[config.mk]
export PLATFORM = ihp-sg13g2
export DESIGN_NAME = updi_cmd_gen
export DESIGN_NICKNAME = d
export VERILOG_FILES = /design/src/rtl/updi_pkg.sv /design/src/rtl/updi_frame_reg.sv /design/src/rtl/updi_cmd_gen.sv
export SDC_FILE = /design/constraint.sdc
export NUM_CORES = 1
export LEC_CHECK = 0
export ABC_AREA = 1
export BUFFER_PORTS_ARGS = -buffer_cell sg13g2_buf_1
export CORE_MARGIN = 25
export CORE_UTILIZATION = 61
export CTS_BUF_LIST = sg13g2_buf_4 sg13g2_buf_8 sg13g2_buf_16
export CTS_CLUSTER_DIAMETER = 40
export CTS_CLUSTER_SIZE = 5
export DETAILED_ROUTE_END_ITERATION = 8
export PLACE_DENSITY_LB_ADDON = 0.05
export REMOVE_ABC_BUFFERS = 1
export SKIP_CTS_REPAIR_TIMING = 1
export SYNTH_ARGS = -nofsm -noshare
export SYNTH_HDL_FRONTEND = slang
export SYNTH_SLANG_ARGS = --single-unit
[constraint.sdc]
create_clock -name i_clk -period 2.1 [get_ports i_clk]
set_input_delay 0.42 -clock i_clk [delete_from_list [all_inputs] [get_ports i_clk]]
set_output_delay 0.42 -clock i_clk [all_outputs]
set_load 0.1 [all_outputs]
[src/rtl/updi_pkg.sv]
// Shared UPDI opcodes, command/FSM enums and the UART frame packer used by
// the command generator.
package updi_pkg;

    localparam logic [7:0] SYNCH      = 8'h55;
    localparam logic [7:0] LDCS       = 8'h80;
    localparam logic [7:0] STCS       = 8'hC0;
    localparam logic [7:0] LDS        = 8'h00;
    localparam logic [7:0] STS        = 8'h40;
    localparam logic [7:0] ST_PTR     = 8'h68;
    localparam logic [7:0] ST_PTR_INC = 8'h64;
    localparam logic [7:0] REPEAT     = 8'hA0;

    typedef enum logic [2:0] {
        OP_LDCS  = 3'd0,
        OP_STCS  = 3'd1,
        OP_LDS   = 3'd2,
        OP_STS   = 3'd3,
        OP_BURST = 3'd4
    } cmd_op_t;

    typedef enum logic [2:0] {
        S_IDLE,
        S_SYNC,
        S_OPCODE,
        S_ADDR,
        S_RPT_OP,
        S_RPT_CNT,
        S_DATA
    } state_t;

    // MAIN: first opcode of the command; RPT: SYNC ahead of REPEAT;
    // INC: SYNC/opcode ahead of the ST ptr++ payload.
    typedef enum logic [1:0] {
        STEP_MAIN,
        STEP_RPT,
        STEP_INC
    } step_t;

    // {start 0, data, even parity, stop ones}, right-aligned in 12 bits.
    function automatic logic [11:0] updi_frame(input logic [7:0] data, input int stop_bits);
        if (stop_bits == 1) begin
            return {1'b0, 1'b0, data, ^data, 1'b1};
        end
        return {1'b0, data, ^data, 2'b11};
    endfunction

endpackage

[src/rtl/updi_frame_reg.sv]
// Single-entry valid/ready output register; packs each loaded byte into a
// parity-framed UART word.
module updi_frame_reg
    import updi_pkg::*;
#(
    parameter int STOP_BITS = 2,
    parameter int FRAME_W   = 10 + STOP_BITS
) (
    input  logic               i_clk,
    input  logic               i_rstn,
    input  logic               i_flush,
    input  logic               i_valid,
    input  logic [7:0]         i_byte,
    output logic               o_ready,
    output logic [FRAME_W-1:0] o_frame,
    output logic               o_valid,
    input  logic               i_ready
);

    // Loading while the held frame drains keeps one frame per clock.
    assign o_ready = !o_valid || i_ready;

    always_ff @(posedge i_clk or negedge i_rstn) begin
        if (!i_rstn) begin
            o_valid <= 1'b0;
            o_frame <= '0;
        end else if (i_flush) begin
            o_valid <= 1'b0;
        end else if (i_valid && o_ready) begin
            o_valid <= 1'b1;
            o_frame <= FRAME_W'(updi_frame(i_byte, STOP_BITS));
        end else if (i_ready) begin
            o_valid <= 1'b0;
        end
    end

endmodule

[src/rtl/updi_cmd_gen.sv]
// Expands one command descriptor (LDCS/STCS/LDS/STS/BURST) into its UPDI byte
// sequence and streams it as UART frames.
module updi_cmd_gen
    import updi_pkg::*;
#(
    parameter int ADDR_BYTES = 2,
    parameter int STOP_BITS  = 2,
    localparam int FRAME_W   = 10 + STOP_BITS
) (
    input  logic                    i_clk,
    input  logic                    i_rstn,
    input  logic                    i_cmd_valid,
    output logic                    o_cmd_ready,
    input  logic [2:0]              i_cmd_op,
    input  logic [3:0]              i_cmd_cs,
    input  logic [8*ADDR_BYTES-1:0] i_cmd_addr,
    input  logic [7:0]              i_cmd_len,
    input  logic [7:0]              i_wdata,
    input  logic                    i_wdata_valid,
    output logic                    o_wdata_ready,
    output logic [FRAME_W-1:0]      o_frame,
    output logic                    o_frame_valid,
    input  logic                    i_frame_ready,
    input  logic                    i_abort,
    output logic                    o_rx_expect,
    output logic                    o_cmd_done,
    output logic                    o_cmd_err
);

    localparam int AW = (ADDR_BYTES > 1) ? $clog2(ADDR_BYTES) : 1;
    localparam logic [AW-1:0] ACNT_LAST = AW'(ADDR_BYTES - 1);
    localparam logic [1:0] AS = (ADDR_BYTES == 3) ? 2'b10 : 2'b01;

    state_t                  state_q, state_d;
    step_t                   step_q, step_d;
    cmd_op_t                 op_q, op_d;
    logic [3:0]              cs_q, cs_d;
    logic [8*ADDR_BYTES-1:0] addr_q, addr_d;
    logic [7:0]              len_q, len_d;
    logic [AW-1:0]           acnt_q, acnt_d;
    logic [8:0]              bcnt_q, bcnt_d;
    logic                    drain_q, drain_d;
    logic                    done_q, done_d;
    logic                    rx_q, rx_d;
    logic                    err_q, err_d;

    logic       ld_valid;
    logic [7:0] ld_byte;
    logic       ld_ready;
    logic       flush;
    logic [7:0] opcode;
    logic [7:0] addr_byte;

    assign addr_byte = 8'(addr_q >> {acnt_q, 3'b000});

    always_comb begin
        opcode = SYNCH;
        if (step_q == STEP_INC) begin
            opcode = ST_PTR_INC;
        end else begin
            case (op_q)
                OP_LDCS:  opcode = LDCS | {4'h0, cs_q};
                OP_STCS:  opcode = STCS | {4'h0, cs_q};
                OP_LDS:   opcode = LDS | {4'h0, AS, 2'b00};
                OP_STS:   opcode = STS | {4'h0, AS, 2'b00};
                OP_BURST: opcode = ST_PTR | {6'h0, AS};
                default:  opcode = SYNCH;
            endcase
        end
    end

    always_comb begin
        state_d       = state_q;
        step_d        = step_q;
        op_d          = op_q;
        cs_d          = cs_q;
        addr_d        = addr_q;
        len_d         = len_q;
        acnt_d        = acnt_q;
        bcnt_d        = bcnt_q;
        drain_d       = drain_q;
        done_d        = 1'b0;
        rx_d          = 1'b0;
        err_d         = 1'b0;
        ld_valid      = 1'b0;
        ld_byte       = SYNCH;
        flush         = 1'b0;
        o_wdata_ready = 1'b0;

        if (state_q == S_IDLE) begin
            // The leading SYNCH loads at capture so the first frame is valid next cycle.
            if (i_cmd_valid) begin
                if (i_cmd_op <= 3'd4) begin
                    op_d     = cmd_op_t'(i_cmd_op);
                    cs_d     = i_cmd_cs;
                    addr_d   = i_cmd_addr;
                    len_d    = i_cmd_len;
                    bcnt_d   = {1'b0, i_cmd_len} + 9'd1;
                    acnt_d   = '0;
                    step_d   = STEP_MAIN;
                    drain_d  = 1'b0;
                    ld_valid = 1'b1;
                    state_d  = S_OPCODE;
                end else begin
                    err_d = 1'b1;
                end
            end
        end else if (i_abort) begin
            flush   = 1'b1;
            drain_d = 1'b0;
            err_d   = 1'b1;
            state_d = S_IDLE;
        end else if (drain_q) begin
            // Last byte is loaded; finish once the serializer takes it.
            if (o_frame_valid && i_frame_ready) begin
                drain_d = 1'b0;
                done_d  = 1'b1;
                rx_d    = (op_q == OP_LDCS) || (op_q == OP_LDS);
                state_d = S_IDLE;
            end
        end else begin
            ld_valid = 1'b1;
            case (state_q)
                S_SYNC: begin
                    ld_byte = SYNCH;
                    if (ld_ready) state_d = (step_q == STEP_RPT) ? S_RPT_OP : S_OPCODE;
                end
                S_OPCODE: begin
                    ld_byte = opcode;
                    if (ld_ready) begin
                        if (step_q == STEP_INC || op_q == OP_STCS) state_d = S_DATA;
                        else if (op_q == OP_LDCS) drain_d = 1'b1;
                        else state_d = S_ADDR;
                    end
                end
                S_ADDR: begin
                    ld_byte = addr_byte;
                    if (ld_ready) begin
                        if (acnt_q != ACNT_LAST) begin
                            acnt_d = acnt_q + 1'b1;
                        end else if (op_q == OP_LDS) begin
                            drain_d = 1'b1;
                        end else if (op_q == OP_STS) begin
                            state_d = S_DATA;
                        end else begin
                            step_d  = STEP_RPT;
                            state_d = S_SYNC;
                        end
                    end
                end
                S_RPT_OP: begin
                    ld_byte = REPEAT;
                    if (ld_ready) state_d = S_RPT_CNT;
                end
                S_RPT_CNT: begin
                    ld_byte = len_q;
                    if (ld_ready) begin
                        step_d  = STEP_INC;
                        state_d = S_SYNC;
                    end
                end
                S_DATA: begin
                    ld_valid      = i_wdata_valid;
                    ld_byte       = i_wdata;
                    o_wdata_ready = ld_ready;
                    if (i_wdata_valid && ld_ready) begin
                        if (op_q != OP_BURST || bcnt_q == 9'd1) drain_d = 1'b1;
                        else bcnt_d = bcnt_q - 9'd1;
                    end
                end
                default: begin
                    ld_valid = 1'b0;
                    state_d  = S_IDLE;
                end
            endcase
        end
    end

    always_ff @(posedge i_clk or negedge i_rstn) begin
        if (!i_rstn) begin
            state_q <= S_IDLE;
            step_q  <= STEP_MAIN;
            op_q    <= OP_LDCS;
            cs_q    <= '0;
            addr_q  <= '0;
            len_q   <= '0;
            acnt_q  <= '0;
            bcnt_q  <= '0;
            drain_q <= 1'b0;
            done_q  <= 1'b0;
            rx_q    <= 1'b0;
            err_q   <= 1'b0;
        end else begin
            state_q <= state_d;
            step_q  <= step_d;
            op_q    <= op_d;
            cs_q    <= cs_d;
            addr_q  <= addr_d;
            len_q   <= len_d;
            acnt_q  <= acnt_d;
            bcnt_q  <= bcnt_d;
            drain_q <= drain_d;
            done_q  <= done_d;
            rx_q    <= rx_d;
            err_q   <= err_d;
        end
    end

    updi_frame_reg #(
        .STOP_BITS (STOP_BITS),
        .FRAME_W   (FRAME_W)
    ) u_frame_reg (
        .i_clk   (i_clk),
        .i_rstn  (i_rstn),
        .i_flush (flush),
        .i_valid (ld_valid),
        .i_byte  (ld_byte),
        .o_ready (ld_ready),
        .o_frame (o_frame),
        .o_valid (o_frame_valid),
        .i_ready (i_frame_ready)
    );

    assign o_cmd_ready = (state_q == S_IDLE);
    assign o_cmd_done  = done_q;
    assign o_rx_expect = rx_q;
    assign o_cmd_err   = err_q;

endmodule

==> flow_metrics.tcl, run 1 <==
set metrics [dict create \
    max_freq_ghz 0.506 \
    required_ns 1.68 \
    failed_checks "fanout limit" \
    numCtsBuffers 17 \
    nets 639 \
    dieArea_mm2 0.0249 \
    crit_path_max_fanout 7 \
    critPathCaptureType "output pin" \
    drv_fanout 1 \
    ir_drop_mv 14.2 \
    dp_hpwl_um 11100 \
    gr-total-overflow 0 \
    cts_tree "built" \
    status "finished, violations left" \
    syn_inst 505 \
    wl_metal2_um 7860 \
    fillers 591 \
    dr_wl_metal3_um 5610 \
    ys_ff_latch 61 \
    relSlewSlack 0.829 \
    r2r-start "state_q[0]" \
    synth_top_cell_area_share 0.422 \
    whs_endpoint "cs_q[0]" \
    avgSynthCellArea_um2 14.0 \
    tns_ns 0 \
    final_hold_viol_count 0 \
    p_per_area_mw_per_mm2 787 \
    power_uw 6390 \
    worstRegToRegCells 16 \
    synthTopCellsByArea "dfrbpq_1 42%, nand2_1 12%, o21ai_1 5.3%" \
    ys_seq_area_frac 0.422 \
    multi_input_area_mm2 0.00333 \
    seqCellArea_mm2 0.00299 \
    finalClockSkew_ns 0.00598 \
    start_util 0.624 \
    post-route-period-util 0.941 \
    holdPathStages 3 \
    gp_congestion 0.480 \
    firstDrtPassIters 4 \
    boundaryPins 63 \
    fin_area_mm2 0.00812 \
    portBuffers 61 \
    antenna_found_initial 0 \
    max-cap-violations 0 \
    synth_top_area_cell "dfrbpq_1" \
    drive_gt1_frac 0.131 \
    ant_nets 0 \
    die_w_um 158 \
    rows 28 \
    dpl_cell_area_mm2 0.00736 \
    crit_type "reg -> out" \
    via_per_inst 5.71 \
    yosysWarnings 1 \
    syn_area_mm2 0.00707 \
    final_max_slew_viol_count 0 \
    core_area_mm2 0.0113 \
    synth_cell_type_count 33 \
    insertion_delay_ns 0.46 \
    min_period_ns 1.98 \
    wl_metal4_um 458 \
    regToRegSetupSlack_ns 0.47 \
    rsz0062_at_grt "false" \
    worst_pin_slew_ns 0.430 \
    first_global_vias 3561 \
    leakage_uw 0.245 \
    grt_pass1_wl_um 22400 \
    grt_start_max_net_pins 17 \
    clkTransAtPathRegs_ns 0.03 \
    htree_levels 4 \
    worstHoldStart "i_cmd_cs[0]" \
    wl_per_cell_um 23.4 \
    r2r-end "u_frame_reg.o_frame[2]" \
    diodes 0 \
    clock_path_buffers 2 \
    crit_arrival_ns 1.56 \
    setup_viol 0 \
    nWellTaps 0 \
    drc 0 \
    cts_root_buf "buf_4" \
    die_h_um 158 \
    startpoint_type "register" \
    vias 3400 \
    cts_sinks 61 \
    drt_iter0_drc 194 \
    totalWireLength_um 13900 \
    hp-class "in -> reg" \
    syn2layout_area_growth_pct 14.8 \
    gr-usage-all-layers 0.0817 \
]
==> logic make-up after synthesis <==
logic type / after synthesis / synth area share
AOI/OAI and AO/OA: 80 / 0.107
xor gates and xnor gates: 6 / 0.0123
buffers and inverters: 82 / 0.106
DFF: 61 / 0.422
muxes: 16 / 0.0410
other: 1 / 0.00103
and+or+nand+nor: 259 / 0.310
==> registers in the layout (all words and copies together) (netlist names) <==
register	flops
bcnt_q	9
len_q	8
acnt_q	1
o_rx_expect	1
step_q	2
o_cmd_done	1
cs_q	4
state_q	3
o_cmd_err	1
u_frame_reg.o_valid	1
u_frame_reg.o_frame	10
op_q	3
drain_q	1
addr_q	16
==> synth_stat cells <==
| cell type | n |
|---|---|
| nand2_1 | 121 |
| dfrbpq_1 | 61 |
| inv_1 | 50 |
| o21ai_1 | 41 |
| nor2_1 | 37 |
| a21oi_1 | 29 |
| nand2_2 | 23 |
| nor2_2 | 20 |
| mux2_1 | 16 |
| nor2b_1 | 14 |
| nand3_1 | 13 |
| buf_8 | 8 |
| nand2b_1 | 8 |
| nor3_1 | 7 |
| buf_4 | 6 |
| inv_2 | 6 |
| xnor2_1 | 6 |
| buf_2 | 5 |
| a21o_1 | 4 |
| a22oi_1 | 4 |
| nor4_1 | 4 |
| buf_1 | 3 |
| nand4_1 | 3 |
| nor3_2 | 3 |
| a221oi_1 | 2 |
| inv_8 | 2 |
| nor2b_2 | 2 |
| or2_1 | 2 |
| and3_1 | 1 |
| buf_16 | 1 |
| inv_4 | 1 |
| nand2b_2 | 1 |
| tielo | 1 |
==> worst max-delay path by stage <==
stage | startpoint | endpoint | slack, ns | cells after the start
after floorplan | state_q[0] | bcnt_q[8] | -0.48 | 6
after global placement | i_abort | u_frame_reg.o_frame[2] | 0.49 | 13
after detailed placement | i_abort | u_frame_reg.o_frame[2] | 0.44 | 13
after CTS | state_q[0] | o_wdata_ready | 0.06 | 6
after global routing | state_q[1] | o_cmd_ready | 0.01 | 3
final | state_q[1] | o_cmd_ready | 0.12 | 3
==> through the flow <==
| stage | hold slack [ns] | worst slack, ns | std cells | util |
|---|---|---|---|---|
| after floorplan | 0.266 | -0.485 | 482 | - |
| after global placement | 0.280 | 0.487 | 574 | 0.650 |
| after detailed placement | 0.284 | 0.437 | 574 | 0.650 |
| after CTS | 0.112 | 0.0627 | 594 | 0.716 |
| after global routing | 0.0985 | 0.0135 | 595 | 0.717 |
| final | 0.134 | 0.124 | 595 | 0.717 |
==> layout by cell type (no fill, tap or decap), types with 3 or more instances in the layout <==
cell type | Yosys | routed
a21o_1 | 4 | 4
a21oi_1 | 29 | 29
a22oi_1 | 4 | 4
buf_1 | 3 | 90
buf_16 | 1 | 16
buf_2 | 5 | 3
dfrbpq_1 | 61 | 61
inv_1 | 50 | 53
inv_2 | 6 | 6
mux2_1 | 16 | 16
nand2_1 | 121 | 121
nand2_2 | 23 | 23
nand2b_1 | 8 | 8
nand3_1 | 13 | 13
nand4_1 | 3 | 3
nor2_1 | 37 | 37
nor2_2 | 20 | 20
nor2b_1 | 14 | 14
nor3_1 | 7 | 7
nor3_2 | 3 | 3
nor4_1 | 4 | 4
o21ai_1 | 41 | 41
xnor2_1 | 6 | 6
==> power by group <==
part,internal (µW),total (µW),switching [µW]
clock network,1170,1600,429
registers,2260,2490,232
logic,774,2310,1530
total,4200,6390,2190
==> critical path: stages, from the launching register on <==
cell and delay [ns]:
dfrbpq_1 0.24, buf_1 0.17, nor3_2 0.27, buf_1 0.41
==> routing by layer <==
layer | up-vias | global-route usage | share of wire
Metal1 | 1824 | - | -
Metal2 | 1499 | 0.219 | 0.56
Metal3 | 75 | 0.119 | 0.40
Metal4 | 2 | 0 | 0.033
Metal5 | - | 0 | 0.00093
==> area by class of cell <==
class                      count  area share
inverter                      59      0.0447
tie                            1    0.000893
clock inverter                 3     0.00201
sequential                    61       0.368
multi-input combinational    361       0.410
clock buffer                  17      0.0911
timing repair buffer          93      0.0838
No activity file was read; power rests on OpenSTA's default activity.
==> run 2: changes to the inputs <==
Settings changed: CELL_PAD_IN_SITES_DETAIL_PLACEMENT from default to 2, CELL_PAD_IN_SITES_GLOBAL_PLACEMENT from default to 2, CORE_UTILIZATION 61 to 40.
==> run 2 against run 1 <==
The run still ends with fanout limit unresolved. Sequential cell count unchanged. Power rose by 1.2%. Register-to-register slack lost 0.13 ns. Core utilization down 24 points. Design area grew 0.40%. Non-clock buffer count rose by 2. Sequential power about the same. Global-route usage is 1.3 points lower. Combinational power up 3%. First-iteration DRC count is 11% lower. Highest routed layer is now Metal4. Setup slack better by 0.0092 ns. Via count down 0.35%.
==> flow_metrics.tcl, run 2 (synthesized netlist as in run 1, its figures left out) <==
set metrics [dict create \
    setup_viol 0 \
    vias 3388 \
    crit_type "reg -> out" \
    via_per_inst 5.68 \
    regMostFlops "addr_q" \
    max_freq_ghz 0.509 \
    finalClockSkew_ns 0.00976 \
    worstHoldStart "i_cmd_addr[6]" \
    rows 34 \
    crit_path_max_fanout 8 \
    dieArea_mm2 0.0335 \
    cts_tree "built" \
    ir_drop_mv 14.1 \
    max-cap-violations 0 \
    drt_iter0_drc 173 \
    setup_ws_ns 0.133 \
    first_global_vias 3904 \
    required_ns 1.68 \
    insertion_delay_ns 0.46 \
    cts_root_buf "buf_4" \
    final_common_cell "nand2_1" \
    failed_checks "fanout limit" \
    dp.cells 577 \
    leakage_uw 0.579 \
    fillers 1177 \
    grt_pass1_wl_um 26100 \
    largest_reg_flops 16 \
    die_h_um 183 \
    antenna_found_initial 0 \
    syn2layout_area_growth_pct 15.3 \
    dp_hpwl_um 13800 \
    firstDrtPassIters 4 \
    min_period_ns 1.97 \
    post-route-period-util 0.936 \
    p_per_area_mw_per_mm2 793 \
    die_w_um 183 \
    numCtsBuffers 17 \
    timing.hold.ws_ns 0.147 \
    reg.largest.list "addr_q: 16 flops, u_frame_reg.o_frame: 10 flops, bcnt_q: 9 flops" \
    cts_sinks 61 \
    drc 0 \
    totalWireLength_um 16600 \
    nets 641 \
    place_ws_ns 0.332 \
    clock_path_buffers 2 \
    boundaryPins 63 \
    portBuffers 61 \
    dr_wl_metal3_um 7440 \
    wl_per_cell_um 27.8 \
    clkTransAtPathRegs_ns 0.03 \
    diodes 0 \
    crit_arrival_ns 1.55 \
    rsz0062_at_grt "false" \
    gr-usage-all-layers 0.0686 \
    worst_pin_slew_ns 0.439 \
    final_hold_viol_count 0 \
    r2r-start "state_q[0]" \
    final_cell_mix "121 x nand2_1, 90 x buf_1, 61 x dfrbpq_1" \
    power_uw 6470 \
    drv_fanout 1 \
    hp-class "in -> reg" \
    drive_gt1_frac 0.134 \
    start_util 0.415 \
    startpoint_type "register" \
    htree_levels 4 \
    crit_start "state_q[0]" \
    ant_nets 0 \
    status "finished, violations left" \
    core_area_mm2 0.0170 \
    gr-total-overflow 0 \
    fin_cells 597 \
    final_max_slew_viol_count 0 \
    wl_metal2_um 9080 \
    wl_metal4_um 61 \
    nWellTaps 0 \
    gp_congestion 0.509 \
    relSlewSlack 0.825 \
    grt_start_max_net_pins 17 \
    critPathCaptureType "output pin" \
]
## run 2: through the flow
stage / cell area (µm²) / utilization / TNS (ns)
floorplan: 6690 / - / -9.21
global placement: 7400 / 0.434 / 0
detailed placement: 7400 / 0.434 / 0
CTS: 8150 / 0.479 / -0.0226
global route: 8160 / 0.479 / 0
finish: 8160 / 0.479 / 0
## run 2: critical path, stage by stage (launching register included)
cell      delay, ns
dfrbpq_1       0.29
buf_1          0.14
nor3_2         0.34
buf_2          0.32
## run 2: metal layers
| metal | share of wire | GRT usage | up-vias |
|---|---|---|---|
| Metal1 | - | - | 1833 |
| Metal2 | 0.55 | 0.169 | 1547 |
| Metal3 | 0.45 | 0.111 | 8 |
| Metal4 | 0.0037 | 0 | 0 |
| Metal5 | 0 | 0 | - |
## run 2: path summary, 6_finish.rpt
| path | end | slack, ns | depth (start not counted) |
|---|---|---|---|
| setup / recovery | o_cmd_ready | 0.13 | 3 |
| hold / removal | addr_q[6] | 0.15 | 3 |
| setup reg to reg | u_frame_reg.o_frame[5] | 0.34 | 10 |
| hold reg to reg | len_q[5] | 0.30 | 2 |
| max in group asynchronous | u_frame_reg.o_frame[6] | 1.31 | 3 |
| min in group asynchronous | bcnt_q[6] | 0.32 | 1 |
## run 2: layout make-up
| type | instances | area, µm² | area share |
|---|---|---|---|
| Timing Repair Buffer | 95 | 713 | 0.0874 |
| Inverter | 59 | 363 | 0.0445 |
| Sequential cell | 61 | 2990 | 0.366 |
| Tie cell | 1 | 7.26 | 0.000890 |
| Multi-Input combinational cell | 361 | 3330 | 0.408 |
| Clock inverter | 3 | 16.3 | 0.00200 |
| Clock buffer | 17 | 740 | 0.0908 |
## run 2: power breakdown
part	switching [µW]	total, µW	internal, µW
combinational	1590	2370	780
sequential	240	2500	2260
clock	434	1600	1170
total	2270	6470	4200
==> run 3: changes to the inputs <==
Settings changed: CTS_BUF_LIST sg13g2_buf_4 sg13g2_buf_8 sg13g2_buf_16 to default, CTS_CLUSTER_SIZE 5 to 6, GPL_TIMING_DRIVEN from default to 0.
==> run 3 against run 2 <==
The flow still finishes with violations (fanout limit). Clock skew shrank 0.0031 ns. Power shrank 10%. First-iteration DRC count fell by 13%. Setup slack gained 0.047 ns. Critical path type unchanged. Highest routed layer unchanged.
==> flow_metrics.tcl, run 3 (synthesized netlist as in run 1, its figures left out) <==
set metrics [dict create \
    crit_start "state_q[1]" \
    power_uw 5820 \
    worstHoldStart "i_cmd_cs[0]" \
    drv_fanout 1 \
    reg.largest.list "addr_q: 16 flops, u_frame_reg.o_frame: 10 flops, bcnt_q: 9 flops" \
    max_freq_ghz 0.521 \
    crit_type "reg -> out" \
    via_per_inst 5.82 \
    switching_share 0.377 \
    failed_checks "fanout limit" \
    core_area_mm2 0.0170 \
    rows 34 \
    p_seq_frac 0.423 \
    grt_start_max_net_pins 17 \
    leakage_uw 0.599 \
    worst_pin_slew_ns 0.440 \
    wl_metal2_um 9480 \
    rsz0062_at_grt "false" \
    grt_pass1_wl_um 27100 \
    wl_metal4_um 125 \
    drt_iter0_drc 150 \
    insertion_delay_ns 0.34 \
    status "finished, violations left" \
    min_period_ns 1.92 \
    startpoint_type "register" \
    clock_path_buffers 2 \
    nets 642 \
    cts_root_buf "buf_4" \
    p_clk_frac 0.162 \
    final_common_cell "nand2_1" \
    firstDrtPassIters 4 \
    final_max_slew_viol_count 0 \
    gr-total-overflow 0 \
    intPower_uw 3620 \
    switching_power_uw 2200 \
    setup_viol 0 \
    hp-class "in -> reg" \
    gp_congestion 0.504 \
    gr-usage-all-layers 0.0723 \
    power_frac_comb 0.415 \
    r2r-start "state_q[0]" \
    portBuffers 61 \
    syn2layout_area_growth_pct 10.2 \
    regMostFlops "addr_q" \
    numCtsBuffers 17 \
    die_h_um 183 \
    diodes 0 \
    boundaryPins 63 \
    crit_path_max_fanout 8 \
    p_per_area_mw_per_mm2 746 \
    die_w_um 183 \
    final_cell_mix "121 x nand2_1, 93 x buf_1, 61 x dfrbpq_1" \
    drc 0 \
    crit_arrival_ns 1.50 \
    cts_tree "built" \
    dpl_cell_area_mm2 0.00738 \
    antenna_found_initial 0 \
    totalWireLength_um 17100 \
    dp_hpwl_um 14000 \
    wl_per_cell_um 28.6 \
    cts_sinks 61 \
    fin_area_mm2 0.00780 \
    ant_nets 0 \
    vias 3481 \
    required_ns 1.68 \
    nWellTaps 0 \
    drive_gt1_frac 0.130 \
    first_global_vias 3978 \
    dieArea_mm2 0.0335 \
    htree_levels 4 \
    start_util 0.415 \
    max-cap-violations 0 \
    post-route-period-util 0.914 \
    regToRegSetupSlack_ns 0.27 \
    largest_reg_flops 16 \
    finalClockSkew_ns 0.00664 \
    critPathCaptureType "output pin" \
    relSlewSlack 0.825 \
    ir_drop_mv 16.0 \
    dr_wl_metal3_um 7500 \
    clkTransAtPathRegs_ns 0.03 \
    final_hold_viol_count 0 \
]
[run 3: changes by cell type in the layout (fill, tap and decap cells not counted), sizes merged]
cell  change
buf       +1
[run 3: layer usage]
layer | global-route usage | vias to the layer above | share of wire
Metal3 | 0.111 | 29 | 0.44
Metal4 | 0 | 0 | 0.0073
Metal1 | - | 1834 | -
Metal5 | 0 | - | 0
Metal2 | 0.187 | 1618 | 0.55
[run 3: path summary, 6_finish.rpt]
path	endpoint	cells past startpoint
worst min register to register	len_q[0]	2
worst max register to register	bcnt_q[8]	10
max in group asynchronous	state_q[1]	4
worst min-delay path	cs_q[0]	3
min in group asynchronous	bcnt_q[8]	2
worst max-delay path	o_wdata_ready	6
[run 3: metrics by stage]
stage	utilization	hold slack [ns]	setup WS, ns	TNS [ns]	std cells
final	0.458	0.265	0.180	0	598
after global routing	0.458	0.239	0.0124	0	598
after CTS	0.457	0.253	-0.198	-0.251	597
after detailed placement	0.433	0.281	-0.00211	-0.00211	577
after global placement	0.419	0.281	-0.627	-14.23	543
after floorplan	-	0.266	-0.485	-9.21	482
[run 3: layout make-up]
cell class / count / area (µm²)
tie cells: 1 / 7.26
repair buffers: 96 / 702
multi-input cells: 361 / 3330
fillers: 1168 / 9230
clock buffers: 17 / 392
inverters: 59 / 363
flip-flops and latches: 61 / 2990
clock inverters: 3 / 16.3
[run 3: power by group through the flow]
stage / clock network [µW] / logic [µW] / registers [µW]
after global placement: 0 / 2210 / 2530
after global routing: 1020 / 2710 / 2510
after CTS: 959 / 2430 / 2470
after floorplan: 0 / 1470 / 2760
final: 941 / 2420 / 2460
after detailed placement: 0 / 2420 / 2490
[run 3: critical path, cell delays in order, from the launching register on]
cell and delay [ns]:
dfrbpq_1 0.20, buf_1 0.26, nand3_1 0.18, inv_2 0.11, nand2_1 0.09, nor2_1 0.09, buf_2 0.24
